<file path="src/rtl/tdm_mux4_tx_if.sv">
// tdm_mux4_tx_if -- bus between a data source and the 4-channel TDM transmitter.
//   en         : transmit enable (source -> tx)
//   d[3:0]     : channel data, d[i] = channel i (source -> tx)
//   q          : serial TDM line (tx -> sink)
//   s[1:0]     : current slot index, demux select (tx -> sink)
//   frame      : high for every cycle of slot 0 while sending (tx -> sink)
//   busy       : high while loading or sending (tx -> sink)
//   frame_done : one-cycle pulse on the last cycle of slot 3 (tx -> sink)
interface tdm_mux4_tx_if;
  logic       en;
  logic [3:0] d;
  logic       q;
  logic [1:0] s;
  logic       frame;
  logic       busy;
  logic       frame_done;

  modport master (output en, d, input q, s, frame, busy, frame_done);
  modport slave  (input en, d, output q, s, frame, busy, frame_done);
endinterface

</file>
<file path="src/rtl/tdm_mux4_tx.sv">
// tdm_mux4_tx -- time-division multiplexer for four 1-bit channels.
// Each frame is four slots of SLOT_CYCLES clocks. The four data bits are captured
// into a shadow register at frame start and are then sent one slot at a time.
//   clk : sole clock, rising edge
//   rst : synchronous active-high reset
//   bus : tdm_mux4_tx_if.slave (en, d in; q, s, frame, busy, frame_done out)
module tdm_mux4_tx #(
  parameter int unsigned SLOT_CYCLES = 4
) (
  input  logic          clk,
  input  logic          rst,
  tdm_mux4_tx_if.slave  bus
);

  localparam int unsigned PW = (SLOT_CYCLES > 1) ? $clog2(SLOT_CYCLES) : 1;
  localparam logic [PW-1:0] PRE_TC = PW'(SLOT_CYCLES - 1);

  typedef enum logic [1:0] {
    IDLE = 2'd0,
    LOAD = 2'd1,
    SEND = 2'd2
  } state_t;

  state_t        state_q;
  logic [3:0]    shadow_q;
  logic [1:0]    slot_q;
  logic [PW-1:0] pre_q;

  logic pre_tc;
  assign pre_tc = (pre_q == PRE_TC);

  always_ff @(posedge clk) begin
    if (rst) begin
      state_q  <= IDLE;
      shadow_q <= '0;
      slot_q   <= '0;
      pre_q    <= '0;
    end else begin
      case (state_q)
        IDLE: begin
          if (bus.en) state_q <= LOAD;
        end
        LOAD: begin
          shadow_q <= bus.d;
          slot_q   <= '0;
          pre_q    <= '0;
          state_q  <= SEND;
        end
        SEND: begin
          if (pre_tc) begin
            pre_q  <= '0;
            // slot wraps 3 -> 0 on its own, which covers both frame-end cases
            slot_q <= slot_q + 2'd1;
            if (slot_q == 2'd3) begin
              if (bus.en) shadow_q <= bus.d;
              else        state_q  <= IDLE;
            end
          end else begin
            pre_q <= pre_q + PW'(1);
          end
        end
        default: state_q <= IDLE;
      endcase
    end
  end

  // Outputs depend only on registered state; d and en never reach them directly.
  always_comb begin
    bus.q          = 1'b0;
    bus.s          = '0;
    bus.frame      = 1'b0;
    bus.busy       = 1'b0;
    bus.frame_done = 1'b0;
    case (state_q)
      LOAD: bus.busy = 1'b1;
      SEND: begin
        bus.q          = shadow_q[slot_q];
        bus.s          = slot_q;
        bus.frame      = (slot_q == 2'd0);
        bus.busy       = 1'b1;
        bus.frame_done = pre_tc && (slot_q == 2'd3);
      end
      default: ;
    endcase
  end

endmodule
</file>
<file path="src/flat_wrapper.sv">
// flat-port wrapper written by rule: the top's interface ports become plain ports
module tdm_mux4_tx_flat 
#(
  parameter int unsigned SLOT_CYCLES = 4
)
  (clk, rst, bus_en, bus_d, bus_q, bus_s, bus_frame, bus_busy, bus_frame_done);
  tdm_mux4_tx_if bus_i ();
  input  logic clk;
  input  logic rst;
  input wire logic [$bits(bus_i.en)-1:0] bus_en;
  input wire logic [$bits(bus_i.d)-1:0] bus_d;
  output wire logic [$bits(bus_i.q)-1:0] bus_q;
  output wire logic [$bits(bus_i.s)-1:0] bus_s;
  output wire logic [$bits(bus_i.frame)-1:0] bus_frame;
  output wire logic [$bits(bus_i.busy)-1:0] bus_busy;
  output wire logic [$bits(bus_i.frame_done)-1:0] bus_frame_done;
  assign bus_i.en = bus_en;
  assign bus_i.d = bus_d;
  assign bus_q = bus_i.q;
  assign bus_s = bus_i.s;
  assign bus_frame = bus_i.frame;
  assign bus_busy = bus_i.busy;
  assign bus_frame_done = bus_i.frame_done;
  tdm_mux4_tx #(.SLOT_CYCLES(SLOT_CYCLES)) u_core (.clk(clk), .rst(rst), .bus(bus_i));
endmodule
</file>
<file path="config.mk">
export PLATFORM = asap7
export DESIGN_NAME = tdm_mux4_tx_flat
export DESIGN_NICKNAME = d
export VERILOG_FILES = /design/src/rtl/tdm_mux4_tx_if.sv /design/src/rtl/tdm_mux4_tx.sv /design/src/flat_wrapper.sv
export SDC_FILE = /design/constraint.sdc
export NUM_CORES = 1
export LEC_CHECK = 0
export BUFFER_PORTS_ARGS = -buffer_cell BUFx2_ASAP7_75t_R
export CAP_MARGIN = 10
export CORE_MARGIN = 3
export CORE_UTILIZATION = 45
export CORNER = BC
export DETAILED_ROUTE_END_ITERATION = 8
export GPL_TIMING_DRIVEN = 1
export HOLD_SLACK_MARGIN = 8.0
export PLACE_DENSITY = 0.68
export SYNTH_ARGS = -nofsm -noshare
export SYNTH_HDL_FRONTEND = slang
export SYNTH_SLANG_ARGS = --single-unit
</file>
<file path="constraint.sdc">
# times in ps, capacitances in fF
create_clock -name clk -period 450 [get_ports clk]
set_input_delay 67.5 -clock clk [delete_from_list [all_inputs] [get_ports clk]]
set_output_delay 67.5 -clock clk [all_outputs]
set_load 0.5 [all_outputs]
</file>
# Yosys cells after proc, flatten, opt, wreduce, memory -nomap -nowiden
# Cells that the tools add are included.
[word_totals]
register_bits = 10
out_inout_bits = 6
[op_classes]
magnitude_cmp = 1
n_eq_ne = 9
addsub = 2
reduce_logical = 8
muxes = 20
[ops]
columns = ["op", "n"]
rows = [
  ["two-way mux 2 bit", 7],
  ["two-way mux 4 bit", 3],
  ["case mux 2 bit (2 select lines)", 2],
  ["case mux 4 bit (2 select lines)", 1],
  ["AND reduction 4 bit", 2],
  ["equality test 2 bit (second input constant)", 3],
  ["!= test 2 bit (second input constant)", 3],
  ["case mux 2 bit (3 select lines)", 1],
  ["two-way mux 1 bit", 5],
  ["adder 2 x 1 -> 2 bit (second input constant)", 2],
  ["logical NOT 2 bit", 2],
  ["!= test 2 x 1 -> 1 bit (second input constant)", 2],
  ["less-than comparator 2 x 3 -> 1 bit (second input constant)", 1],
  ["binary-select mux 1 bit (select 2 bit)", 1],
  ["equality test 2 x 1 -> 1 bit (second input constant)", 1],
  ["AND reduction 2 bit", 1],
  ["nonzero test 2 bit", 1],
  ["OR reduction 2 bit", 1],
  ["logical AND 1 bit", 1],
]

# Depth between registers and ports, before layout
# Gate-level depths: netlist of run 1.
[logic_depth]
ltp_word = 4
mapped_depth = 5
ltp_nobuf = 4

# Worst setup path after synthesis of run 1
# OpenSTA, ideal clock, no wires.
[synth_path]
path_kind = "register to output"
startpoint = "register u_core.state_q[0]"
endpoint = "output port bus_busy"
n_path_buf = 1
stages_incl_launch_ff = 5
arrival_time_ps = 105.5
required_time_ps = 382.5
slack_ps = 277.0
path_cell_list = "DFFHQNx1 > BUFx3 > INVx2 > AND2x2 > OR2x2"
[synth_between]
elab_chain_cells = 3
[synth_rtl]
columns = ["item", "line", "source"]
rows = [
  ["from (decl)", "tdm_mux4_tx.sv:24", "state_t state_q;"],
  ["from (signal assigned)", "tdm_mux4_tx.sv:34", "state_q <= IDLE;"],
  ["from (signal assigned)", "tdm_mux4_tx.sv:41", "if (bus.en) state_q <= LOAD;"],
  ["from (signal assigned)", "tdm_mux4_tx.sv:47", "state_q <= SEND;"],
  ["equality test 2 x 1 -> 1 bit / equality test 2 bit (equally long branches)", "tdm_mux4_tx.sv:74", "case (state_q)"],
  ["OR reduction 2 bit (no source line) (*)", "n/a", ""],
  ["two-way mux 1 bit (*)", "tdm_mux4_tx.sv:74", ""],
  ["to (decl)", "flat_wrapper.sv:15", "output wire logic [$bits(bus_i.busy)-1:0] bus_busy;"],
]
# Mark *: on every way between the ends. The rest lies on a longest branch, timed or not.

# Worst setup path in the final report of run 1
# Same ends and word-level chain as after synthesis.

==> flow_summary_export.csv, run 1 <==
group,metric,value,unit
placement,placed_area,10.4,µm²
sta,post-route-min-period,235,ps
clock_tree,cts_buffers,3,
setup_path,cp-start-kind,"flop",
power,powerDensity,6710,nW/µm²
cells_and_area,antennaDiodeCount,0,
placement,gp_congestion,0.483,
die,die_height,10.5,µm
synthesis,synth-seq-area-share,32.4,%
global_routing,grt_pass1_wl,271,µm
sta,rsz0062_at_grt,"false",
sta,skew,1.78,ps
sta,finalSetupViolations,0,
route,wl_per_cell,1.56,µm
synthesis,syn_nets,78,
setup_path,reg2reg_depth,4,
clock_tree,postCtsSetupRepairBufs,0,
sta,fin_crit_sh,52.2,%
setup_path,timing.rr.end,"u_core.shadow_q[3]$_SDFFE_PP0P_",
power,ir_drop,1.66,mV
clock_tree,clkTransAtPathRegs,14,ps
setup_path,cp_max_fo,9,
cells_and_area,mostFrequentLayoutCell,"BUFx2",
sta,tns,0,ps
setup_path,end_kind,"primary output",
sta,worst_hold_slack,42.3,ps
clock_tree,htreeDepth,1,
die,core_area,17.9,µm²
synthesis,syn_area,9.00,µm²
synthesis,syn-instance-count,71,
die,die-area,110,µm²
power,p_leak,6.31,nW
outcome,status,"complete, no violations",
setup_path,critical-path-slowest-cell,"DFFHQNx1",
cells_and_area,final_cell_area,10.6,µm²
placement,dp_hpwl,143,µm
cells_and_area,final_cell_mix,"BUFx2, DFFHQNx1, INVx1, OA21x2, NAND2x1",
cells_and_area,fin_cells,113,
setup_path,required,383,ps
sta,finalHoldViolCount,0,
route,ant_nets,0,
setup_path,critical_path_class,"reg2out",
cells_and_area,area_growth,18.0,%
synthesis,avgSynthCellArea,0.127,µm²
sta,worst_slew_pin_slew,73.0,ps
global_routing,track_usage,2.03,%
worst_hold_path,hold_start,"u_core.shadow_q[2]$_SDFFE_PP0P_",
global_routing,grt_pass1_vias,602,
sta,fmax,4260,MHz
global_routing,grt_max_degree,10,
setup_path,slowest_delay,59,ps
worst_hold_path,hold_end,"u_core.shadow_q[2]$_SDFFE_PP0P_",
clock_tree,insertion_delay,29,ps
sta,max-slew-margin-rel,77.2,%
die,ios,13,
route,drtIter0Drc,8,
clock_tree,hold_buffers,0,
sta,layout_setup_ws,215,ps
placement,dp_cells,110,
setup_path,r2r_start,"u_core.slot_q[0]$_SDFFE_PP0P_",
global_routing,overflow,0,
setup_path,path_cells,"INVx2 > AND2x2 > OR2x2 > BUFx2",
flow_run,maxCapViolations,0,
synthesis,synth_cell_types,24,
cells_and_area,final_nets,92,
cells_and_area,drive_gt1_share,47.0,%
worst_hold_path,worst_hold_path_type,"reg2reg",
clock_tree,cts_resized,0,
route,num_vias,633,
die,initial_utilization,50.2,%
route,first_pass_iters,2,
placement,port_buffers,12,
setup_path,arrival,167,ps
clock_tree,numClockSinks,10,
setup_path,r2r_setup_slack,288,ps
sta,report.final.slew_viol_count,0,
die,die_x,10.5,µm
die,num_rows,15,
synthesis,ys_ff_latch,10,
route,via_per_inst,5.60,
route,drc,0,
clock_tree,cts_buffer_depth,2,
route,wl,176,µm
worst_hold_path,holdPathStages,1,
synthesis,yosys_warnings,1,
clock_tree,root_buffer,"BUFx2",
placement,pre_cts_ws,248,ps
clock_tree,cts_tree,"done",
==> worst max-delay path, delay by kind of cell, from the launching register on <==
| family | cells | cell delay [ps] |
|---|---|---|
| buffers and inverters | 2 | 31 |
| DFF | 1 | 59 |
| and+or+nand+nor | 2 | 48 |
==> how the worst max path moves through the flow <==
stage	from	to	slack (ps)	cells past startpoint
after floorplan	u_core.state_q[0]$_SDFFE_PP0P_	bus_busy	277	4
after detailed placement	u_core.state_q[0]$_SDFFE_PP0P_	bus_busy	248	4
after global placement	u_core.state_q[0]$_SDFFE_PP0P_	bus_busy	249	4
after CTS	u_core.state_q[0]$_SDFFE_PP0P_	bus_busy	215	4
after global routing	u_core.state_q[0]$_SDFFE_PP0P_	bus_busy	209	4
final	u_core.state_q[0]$_SDFFE_PP0P_	bus_busy	215	4
==> sequential cells by signal, summed over array words and instances, names as in the netlist <==
register,cells
u_core.pre_q,2
u_core.shadow_q,4
u_core.slot_q,2
u_core.state_q,2
==> kinds of logic (layout without fill, tap and decap cells) <==
family,after synthesis,count (layout),share of synthesized area (%)
AND/OR/NAND/NOR,25,25,30.3
AO/OA/AOI/OAI,22,22,27.7
buffers and inverters,14,26,9.56
flip-flops,10,10,32.4
==> per-layer routing <==
| metal | global-route usage, % | wire (µm) | share of wire (%) | vias up |
|---|---|---|---|---|
| M1 | - | - | - | 266 |
| M2 | 3.78 | 67 | 38 | 324 |
| M3 | 3.05 | 70 | 40 | 32 |
| M4 | 1.71 | 22 | 13 | 11 |
| M5 | 1.72 | 15 | 8.5 | 0 |
| M6 | 0 | 0 | 0 | 0 |
| M7 | 0 | 0 | 0 | - |
==> through the flow <==
step / power, mW / util [%]
after global routing: 0.0736 / 59.2
final: 0.0712 / 59.2
after global placement: 0.0523 / 58.0
after detailed placement: 0.0522 / 58.0
after floorplan: 0.0497 / -
after CTS: 0.0714 / 59.2
==> synth_stat cells <==
| library cell | n | share of area, % |
|---|---|---|
| OR4x1 | 1 | 1.1 |
| BUFx3 | 1 | 0.97 |
| NOR2x2 | 1 | 1.6 |
| OR3x1 | 3 | 2.9 |
| OR2x2 | 2 | 1.9 |
| AND3x1 | 2 | 1.9 |
| AND4x1 | 2 | 2.3 |
| AOI211x1 | 2 | 3.9 |
| BUFx6f | 1 | 1.6 |
| OR2x4 | 1 | 1.3 |
| AOI21x1 | 3 | 3.9 |
| OA211x2 | 4 | 5.2 |
| OAI22x1 | 1 | 1.6 |
| NOR2x1 | 1 | 0.97 |
| INVx1 | 9 | 4.4 |
| OA21x2 | 9 | 10 |
| AO21x1 | 3 | 2.9 |
| DFFHQNx1 | 10 | 32 |
| INVx2 | 2 | 1.3 |
| AND5x2 | 1 | 3.2 |
| NAND2x1 | 7 | 6.8 |
| AND2x2 | 3 | 2.9 |
| NOR3x2 | 1 | 3.2 |
| BUFx4f | 1 | 1.3 |
==> cell type report <==
class | count | area (µm²)
fill | 106 | 7.32
clock buffer | 3 | 0.219
sequential | 10 | 2.92
tap | 30 | 0.875
timing repair buffer | 12 | 0.875
inverter | 11 | 0.510
multi-input combinational | 47 | 5.22
==> power breakdown <==
group          switching (mW)  leakage (nW)  total, mW  internal [mW]
Sequential            0.00262          1.63     0.0388         0.0362
Combinational         0.00582          4.55     0.0123        0.00651
Clock                  0.0111         0.130     0.0200        0.00898
Note: power is estimated with default switching activity, not from simulation.
==> run 2, diff against run 1 <==
- clock period: 450 -> 240 ps (I/O delays scaled with it)
==> flow_summary_export.csv, run 2 (same netlist as run 1, synthesis figures left out) <==
group,metric,value,unit
outcome,status,"complete, no violations",
power,switching_share,27.6,%
route,via_per_inst,5.61,
route,top_layer_used,"M5",
clock_tree,postCtsSetupRepairBufs,0,
sta,tns,0,ps
die,num_rows,15,
cells_and_area,fill_cells,108,
cells_and_area,final_cell_mix,"BUFx2, DFFHQNx1, INVx1, OA21x2, NAND2x1",
sta,skew,1.47,ps
setup_path,required,204,ps
placement,dp_hpwl,146,µm
setup_path,reg2reg_depth,4,
placement,dp_cells,110,
route,ant_nets,0,
route,drc,0,
global_routing,grt_max_degree,10,
sta,report.final.slew_viol_count,0,
clock_tree,clkTransAtPathRegs,13,ps
die,die_height,10.5,µm
route,wl_m3,67,µm
power,ir_drop,2.84,mV
route,drtIter0Drc,20,
route,drt-m2-wl,71,µm
sta,post-route-min-period,204,ps
sta,finalHoldViolCount,0,
cells_and_area,drive_gt1_share,47.0,%
cells_and_area,area_growth,18.0,%
clock_tree,cts_tree,"done",
cells_and_area,largest_register,"u_core.shadow_q",
sta,finalSetupViolations,0,
clock_tree,cts_buffers,3,
global_routing,track_usage,2.07,%
die,die-area,110,µm²
sta,fmax,4900,MHz
die,core_area,17.9,µm²
clock_tree,numClockSinks,10,
cells_and_area,final_nets,92,
setup_path,cp_max_fo,9,
setup_path,cp-start-kind,"flop",
die,initial_utilization,50.2,%
global_routing,overflow,0,
sta,worst_hold_slack,16.0,ps
cells_and_area,antennaDiodeCount,0,
worst_hold_path,worst_hold_path_type,"in2reg",
placement,gp_congestion,0.483,
setup_path,critical_path_class,"reg2out",
global_routing,grt_pass1_wl,285,µm
setup_path,arrival,168,ps
die,ios,13,
clock_tree,root_buffer,"BUFx2",
sta,worst_slew_pin_slew,73.1,ps
clock_tree,insertion_delay,29,ps
clock_tree,cts_resized,0,
route,first_pass_iters,2,
cells_and_area,utilization,59.2,%
power,power_frac_clock,28.2,%
route,wl_per_cell,1.57,µm
power,intPower,0.0969,mW
power,p_sw,0.0369,mW
sta,max-slew-margin-rel,77.2,%
clock_tree,hold_buffers,0,
worst_hold_path,holdPathStages,2,
cells_and_area,mostFrequentLayoutCell,"BUFx2",
clock_tree,cts_buffer_depth,2,
power,p_comb_share,17.4,%
route,num_vias,634,
sta,rsz0062_at_grt,"false",
placement,port_buffers,12,
route,m4_length,21,µm
power,p_seq_share,54.4,%
sta,fin_crit_sh,85.0,%
flow_run,maxCapViolations,0,
die,die_x,10.5,µm
cells_and_area,fin_cells,113,
power,p_leak,6.31,nW
setup_path,end_kind,"primary output",
cells_and_area,final_cell_area,10.6,µm²
power,powerDensity,12600,nW/µm²
clock_tree,htreeDepth,1,
placement,placed_area,10.4,µm²
global_routing,grt_pass1_vias,610,
cells_and_area,largest_reg_flops,4,
route,wl,177,µm
-- run 2: cell counts in the layout (fill, tap and decap cells not counted) --
No cell type changed its count.
-- run 2: cell type report --
cell class	instances	area (µm²)	area share, %
Timing Repair Buffer	12	0.875	8.24
Sequential cell	10	2.92	27.5
Multi-Input combinational cell	47	5.22	49.2
Inverter	11	0.510	4.81
Tap cell	30	0.875	8.24
Clock buffer	3	0.219	2.06
-- run 2: worst paths after layout --
path | slack (ps) | endpoint | startpoint
setup / recovery | 36 | bus_busy | u_core.state_q[0]$_SDFFE_PP0P_
hold reg to reg | 42 | u_core.shadow_q[0]$_SDFFE_PP0P_ | u_core.shadow_q[0]$_SDFFE_PP0P_
hold / removal | 16 | u_core.pre_q[0]$_SDFFE_PP0P_ | rst
setup reg to reg | 77 | u_core.shadow_q[3]$_SDFFE_PP0P_ | u_core.slot_q[0]$_SDFFE_PP0P_
-- run 2: power by group through the flow --
stage	Clock (mW)	Combinational, mW	Sequential [mW]
CTS	0.0375	0.0234	0.0728
global route	0.0406	0.0244	0.0730
floorplan	0	0.0211	0.0722
global placement	0	0.0233	0.0747
finish	0.0377	0.0232	0.0728
detailed placement	0	0.0233	0.0748
-- run 2: critical path, cell delays in order (launching register included) --
cell	delay (ps)
DFFHQNx1	59
INVx2	18
AND2x2	28
OR2x2	20
BUFx2	13
-- run 2: metrics by stage --
stage / power, mW / setup slack [ps]
floorplan: 0.0933 / 90.8
global placement: 0.0980 / 70.6
detailed placement: 0.0981 / 69.7
CTS: 0.134 / 36.1
global route: 0.138 / 29.5
finish: 0.134 / 36.1
-- run 2: layer usage --
layer	global-route usage, %	vias up
M3	3.07	34
M6	0	0
M5	1.61	0
M7	0	-
M2	4.03	323
M1	-	266
M4	1.71	11
